`src/rtl/wb_grf.sv`:
```
// Write-back stage register file: selects the WB value, commits it to 32x32 storage,
// serves two bypassed D-stage read ports, and keeps a commit counter plus commit trace.

module wb_grf_rdport #(
  parameter int AW = 5,
  parameter int DW = 32
) (
  input  logic [AW-1:0]                rd_addr,
  input  logic [(1<<AW)-1:0][DW-1:0]   regs,
  input  logic                         byp_en,
  input  logic [AW-1:0]                byp_addr,
  input  logic [DW-1:0]                byp_data,
  output logic [DW-1:0]                rd_data
);
  always_comb begin
    rd_data = regs[rd_addr];
    if (rd_addr == '0)                          rd_data = '0;
    else if (byp_en && (rd_addr == byp_addr))   rd_data = byp_data;
  end
endmodule

module wb_grf #(
  parameter logic [31:0] RESET_PC = 32'h0000_3000
) (
  input  logic        clk,
  input  logic        reset,
  input  logic [31:0] wb_pc,
  input  logic [4:0]  wb_regaddr,
  input  logic [31:0] wb_alures,
  input  logic [31:0] wb_memres,
  input  logic        wb_memToReg,
  input  logic        wb_regWrite,
  input  logic        wb_jump,
  input  logic [4:0]  rs_addr,
  input  logic [4:0]  rt_addr,
  output logic [31:0] rs_data,
  output logic [31:0] rt_data,
  output logic [31:0] wb_data,
  output logic [31:0] commit_count,
  output logic        trace_valid,
  output logic [31:0] trace_pc,
  output logic [4:0]  trace_addr,
  output logic [31:0] trace_data
);
  localparam int NUM_RD = 2;
  localparam int AW     = 5;
  localparam int DW     = 32;

  typedef struct packed {
    logic          vld;
    logic [31:0]   pc;
    logic [AW-1:0] addr;
    logic [DW-1:0] data;
  } trace_t;

  logic [(1<<AW)-1:0][DW-1:0] regs;
  logic [31:0]                cnt_q;
  trace_t                     trc_q;
  logic                       commit;
  logic [NUM_RD-1:0][AW-1:0]  rd_addr;
  logic [NUM_RD-1:0][DW-1:0]  rd_data;

  always_comb begin
    wb_data = wb_alures;
    if (wb_jump)          wb_data = wb_pc + 32'd8;
    else if (wb_memToReg) wb_data = wb_memres;
  end

  assign commit = wb_regWrite && (wb_regaddr != '0);

  // Entry 0 is never written, so it stays zero from reset onward.
  always_ff @(posedge clk or negedge reset) begin
    if (!reset) begin
      regs  <= '0;
      cnt_q <= '0;
      trc_q <= '{vld: 1'b0, pc: RESET_PC, addr: '0, data: '0};
    end else if (commit) begin
      regs[wb_regaddr] <= wb_data;
      cnt_q            <= cnt_q + 32'd1;
      trc_q            <= '{vld: 1'b1, pc: wb_pc, addr: wb_regaddr, data: wb_data};
    end else begin
      trc_q.vld <= 1'b0;
    end
  end

  assign rd_addr = {rt_addr, rs_addr};

  for (genvar p = 0; p < NUM_RD; p++) begin : g_rd
    wb_grf_rdport #(.AW(AW), .DW(DW)) u_rd (
      .rd_addr  (rd_addr[p]),
      .regs     (regs),
      .byp_en   (commit),
      .byp_addr (wb_regaddr),
      .byp_data (wb_data),
      .rd_data  (rd_data[p])
    );
  end

  assign rs_data      = rd_data[0];
  assign rt_data      = rd_data[1];
  assign commit_count = cnt_q;
  assign trace_valid  = trc_q.vld;
  assign trace_pc     = trc_q.pc;
  assign trace_addr   = trc_q.addr;
  assign trace_data   = trc_q.data;
endmodule

```
`config.mk`:
```
export PLATFORM = ihp-sg13g2
export DESIGN_NAME = wb_grf
export DESIGN_NICKNAME = d
export VERILOG_FILES = /design/src/rtl/wb_grf.sv
export SDC_FILE = /design/constraint.sdc
export NUM_CORES = 2
export LEC_CHECK = 0
export BUFFER_PORTS_ARGS = -buffer_cell sg13g2_buf_1
export CORE_MARGIN = 20
export CORE_UTILIZATION = 55
export CTS_BUF_LIST = sg13g2_buf_4 sg13g2_buf_8 sg13g2_buf_16
export DETAILED_ROUTE_END_ITERATION = 12
export GPL_ROUTABILITY_DRIVEN = 1
export GPL_TIMING_DRIVEN = 0
export PLACE_DENSITY = 0.73
export SLEW_MARGIN = 30
export SYNTH_ARGS = -nofsm -noshare
export SYNTH_HDL_FRONTEND = slang
export SYNTH_SLANG_ARGS = --single-unit
```
`constraint.sdc`:
```
create_clock -name clk -period 2.4 [get_ports clk]
set_clock_uncertainty 0.05 [all_clocks]
set_input_delay 0.36 -clock clk [delete_from_list [all_inputs] [get_ports clk]]
set_output_delay 0.36 -clock clk [all_outputs]
set_load 0.02 [all_outputs]
```
# Word-level counts from Yosys, hierarchy flattened
# Index checks and enable logic that the tools add are counted.
[op_classes]
bitwise_logic = 0
n_addsub = 2
n_eq_ne = 2
shift = 0
order_cmp = 4
mux = 14
n_reduce_logical = 7
n_div = 0
multipliers = 0
[op_table]
columns = ["operator", "n"]
rows = [
  ["1024-bit bitwise mux", 1],
  ["32-bit binary-select mux with 5-bit select", 2],
  ["32-bit two-way mux", 9],
  ["32-bit demux with 5-bit select", 1],
  ["32-bit by 1-bit adder with 32-bit output (second input constant)", 1],
  ["32-bit by 4-bit adder with 32-bit output (second input constant)", 1],
  ["5-bit by 6-bit < comparator with 1-bit output (second input constant)", 3],
  ["5-bit == test", 2],
  ["5-bit zero test", 2],
  ["5-bit by 1-bit >= comparator with 1-bit output (second input constant)", 1],
  ["5-bit nonzero test", 1],
  ["1-bit logical AND", 4],
  ["1-bit two-way mux", 1],
]
[word_totals]
mem_bits_ro = 0
mem_count = 0
word_cells = 66
ramBits = 0
input_bits = 116
out_inout_bits = 198
reg_bits = 1126
latchBits = 0

# Logic depth before layout (Yosys ltp)
[depth]
word_depth = 5
ltp_mapped = 12
depth_no_buf = 7

# By module
# Synthesis repeated with hierarchy kept, for this count alone.
[hier_totals]
hier_cells = 6262
hier_area_um2 = 116600.2
[modules_own_cells]
columns = ["module", "n_inst", "cells_each", "area_each_um2", "seq_area_each_um2"]
rows = [
  ["wb_grf", 1, 4450, 84155.4, 53593.7],
  ["wb_grf_rdport", 2, 906, 16222.4, 0.0],
]

# Least setup slack after synthesis
# No wires, ideal clock.
[synth_path]
kind = "input to output"
from = "input port wb_pc[7]"
to = "output port rt_data[29]"
required_time_ns = 1.990
cell_stages = 11
arrival_ns = 1.661
n_path_buf = 5
path_slack_ns = 0.329
path_cell_list = "buf_4 > nand4_1 > buf_4 > nor4_2 > buf_8 > nand4_1 > xnor2_1 > a21oi_2 > buf_8 > buf_16 > o21ai_1"
[synth_via]
elab_chain_len = 4
[synth_rtl]
columns = ["element", "line", "text"]
rows = [
  ["from (decl)", "27", "input logic [31:0] wb_pc,"],
  ["32-bit by 4-bit adder with 32-bit output", "65", "if (wb_jump) wb_data = wb_pc + 32'd8;"],
  ["32-bit two-way mux", "65", ""],
  ["32-bit two-way mux", "18", "else if (byp_en && (rd_addr == byp_addr)) rd_data = byp_data;"],
  ["32-bit two-way mux", "17", "if (rd_addr == '0) rd_data = '0;"],
  ["to (decl)", "37", "output logic [31:0] rt_data,"],
]
# No other way between the ends.

# Worst setup path in the final report
[layout_path]
from = "input port rs_addr[0]"
to = "output port rs_data[14]"
[layout_via]
elab_chain_len = 4
word_cells_on_any_way = 7
cone_classes = "eq/ne: 1; mux: 4; reduce/logical: 2"
[layout_rtl]
columns = ["element", "line", "text"]
rows = [
  ["from (decl)", "34", "input logic [4:0] rs_addr,"],
  ["32-bit binary-select mux with 5-bit select or 5-bit == test (tied branches)", "16, 18", ""],
  ["32-bit two-way mux (not written as such) or 1-bit logical AND (tied branches)", "16, 18", ""],
  ["32-bit two-way mux", "18", ""],
  ["32-bit two-way mux (*)", "17", ""],
  ["to (decl)", "36", "output logic [31:0] rs_data,"],
]
# Mark *: on every way between the ends. The rest lies on a longest branch, timed or not. The select of a mux whose other input is x is not followed.

==> impl_metrics.ini <==
[clocking]
root_buffer = buf_16
numCtsBuffers = 186
tritoncts = done
clock_sinks = 1094
clk_pin_slew_worst_paths_ns = 0.02
htreeDepth = 5
clockBufferDepth = 4
insertion_delay_ns = 0.49

[route]
metal4_wirelength_microns = 112000
firstDrtPassIters = 13
wl_metal3_microns = 188000
viasPerCell = 9.24
drtIter0Drc = 12200
top_layer = Metal5
wl_per_cell_microns = 68.7
drt-metal2-wl_microns = 159000
drc = 28
ant_nets = 0
drt_wl_total_microns = 497000
via_count = 66800

[hold_path]
hold_path_class = input port to flop
min_path_cells = 2

[logic_synthesis]
synth_compound_area_share_pct = 13.2
synth-simple-area-share_pct = 12.3
synth_top_area_cell = dfrbpq_1
yosysSeqAreaShare_pct = 49.6
yosys_warnings = 1
ys_types = 35
synth.avg_cell_area_sq_um = 19.1
synth_mux_area_share_pct = 17.3
synth_area_leaders = dfrbpq_1 50%, mux4_1 14%, o21ai_1 9.8%, nand2_1 7.7%, mux2_1 3.2%
yosys.area.top_type_share_pct = 49.6
synth_comb_area_leader = multiplexers
synth-seq-cells = 1094
syn-cell-area_sq_mm = 0.108
synth_xor_area_share_pct = 0.913
syn_inst = 5666
synth.net_count = 5782

[timing]
worst_pin_slew_ns = 0.700
finalMaxSlewViolations = 0
setup_viol = 192
period_needed_ns = 2.82
rsz0062_at_grt = true
drv_fanout = 1
hold_viol_final = 0
max_freq_mhz = 354
final.setup.worst_slack_ns = -0.421
max-slew-margin-rel_pct = 72.1
fin_crit_sh_pct = 118

[worst_setup_path]
crit_type = input port to output port
worstPathRequired_ns = 1.99
crit_fanout = 7
worstPathArrival_ns = 2.41
r2r_cells = 9
end_kind = output port
cp-start-kind = input port

[floorplanning]
die_y_microns = 483
start_util_pct = 55.7
fp-row-count = 116
fp.dieW_microns = 483
io_pins = 314
taps = 0
dieArea_sq_mm = 0.234
core_area_sq_mm = 0.194

[global_routing]
track_usage_pct = 25.0
grt_overflow = 0
grt_max_degree = 17
antenna_found_initial = 1
grt_pass1_vias = 57400
grt_pass1_wl_microns = 615000

[final_layout]
n_fill_cell = 7183
postLayoutCoreUtil_pct = 71.9
drive_above_1_share_pct = 17.4
final_cells = 7231
multi_input_area_sq_mm = 0.0479
finish.instance_area_sq_mm = 0.140
regArea_sq_mm = 0.0536
nets = 7338
area_delta_synth_final_pct = 29.2

[place]
gp_congestion = 0.732
place_area_sq_mm = 0.115
dp_hpwl_microns = 350000
pre_cts_slack_ns = -2.21
io_buffer_count = 271
dp_cells = 6677

[outcome]
status = complete, but fails checks
violations = DRC, fanout limit, setup timing

[power]
finalPower_mw = 60.0
power.leakage_nw = 4950
peakVddDrop_mv = 12.3
power_density_mw_per_mm2 = 430

[flow_run]
cap_viol_max_count = 0
## what timing repair did
item                                    in CTS  in global routing
hold buffers                                 2                  1
hold endpoints to repair                     2                  1
setup buffers                              203                195
endpoints found under the setup margin      89                 73
cloned                                       0                  0
pin swaps                                  135                193
resized for setup                         1239                364
## state kept, by name (all words and copies together) (netlist names)
register / count
trace_valid: 1
regs: 992
trace_data: 32
trace_addr: 5
commit_count: 32
trace_pc: 32
## critical path, cell delays in order
cell      delay [ns]
buf_16          0.06
buf_16          0.07
buf_16          0.07
nand2_2         0.11
buf_8           0.12
buf_16          0.08
o21ai_1         0.20
nor3_2          0.11
a21o_1          0.14
a221oi_1        0.49
a22oi_1         0.32
buf_2           0.18
## final timing paths
path,start,to,slack [ns]
max in group asynchronous,reset,regs[245],0.37
worst max-delay path,rs_addr[0],rs_data[14],-0.42
worst min-delay path,wb_pc[0],trace_pc[0],0.08
worst min register to register,trace_data[26],trace_data[26],0.23
min in group asynchronous,reset,regs[868],0.77
worst max register to register,commit_count[4],commit_count[30],0.62
## layout make-up
cell class                      instances  share of cell area, %
Sequential cell                      1094                   38.4
Antenna cell                            1                0.00390
Clock inverter                          1                0.00520
Timing Repair Buffer                 1391                   12.9
Multi-Input combinational cell       3824                   34.3
Buffer                                649                   7.75
Clock buffer                          195                   6.33
Inverter                               76                  0.316
## logic make-up (layout without fill, tap and decap cells)
kind of cell,Yosys count,in the layout
AOI/OAI and AO/OA,1491,1491
xor gates and xnor gates,68,68
buffers and inverters,748,2312
DFF,1094,1094
muxes,590,590
other,0,1
and+or+nand+nor,1675,1675
## power by group
group	total, mW	internal (mW)	switching [mW]
clock network	18.1	11.8	6.27
logic	10.6	4.55	6.04
registers	31.3	29.1	2.20
total	60.0	45.5	14.5
## cell usage in the layout, fill, tap and decap left out, types with 6 or more instances in the layout
cell	Yosys	routed
nor3_2	1	21
nand4_1	53	53
nand2b_1	99	94
buf_1	227	1108
nor2b_2	0	9
buf_16	6	429
nand3_1	66	66
a21o_1	11	10
a22oi_1	148	148
nor2_2	0	26
nand2_1	1145	1136
nor2b_1	33	24
or3_1	8	8
inv_2	2	6
a21oi_1	76	48
o21ai_1	1166	1166
a21oi_2	5	33
mux2_1	188	187
buf_8	45	222
and2_1	29	28
buf_2	343	352
a221oi_1	85	85
dfrbpq_1	1094	1091
xnor2_1	49	49
nor3_1	59	39
and4_1	10	9
mux4_1	402	402
xor2_1	19	19
nand2_2	0	9
nor2_1	114	88
and3_1	22	20
buf_4	51	121
or2_1	15	13
inv_1	73	69
nor4_2	4	14
## per-stage QoR
stage          hold slack, ns  TNS, ns
5_1_grt               0.00324    -5.00
6_report               0.0764   -22.37
2_1_floorplan           0.218        0
3_5_place_dp            0.225  -191.82
4_1_cts               0.00756    -1.47
3_3_place_gp            0.219        -
## cell usage after synthesis, drive strengths merged
cell type and count:
or2 15, nand2 1145, a22oi 148, nor3 60, nor2 114, xnor2 49, nor2b 33, nand4 53
o21ai 1166, dfrbpq 1094, inv 76, a21o 11, mux4 402, mux2 188, nand2b 99, nand3 66
or3 8, xor2 19, and4 10, and2 29, and3 22, or4 2, a21oi 81, buf 672
nor4 19, a221oi 85
## per-layer routing
layer | up-vias | GRT usage, %
Metal5 | - | 3.18
Metal4 | 3040 | 13.2
Metal3 | 8436 | 38.3
Metal2 | 30600 | 47.2
Metal1 | 24700 | -
Note: power is estimated with default switching activity, not from simulation.
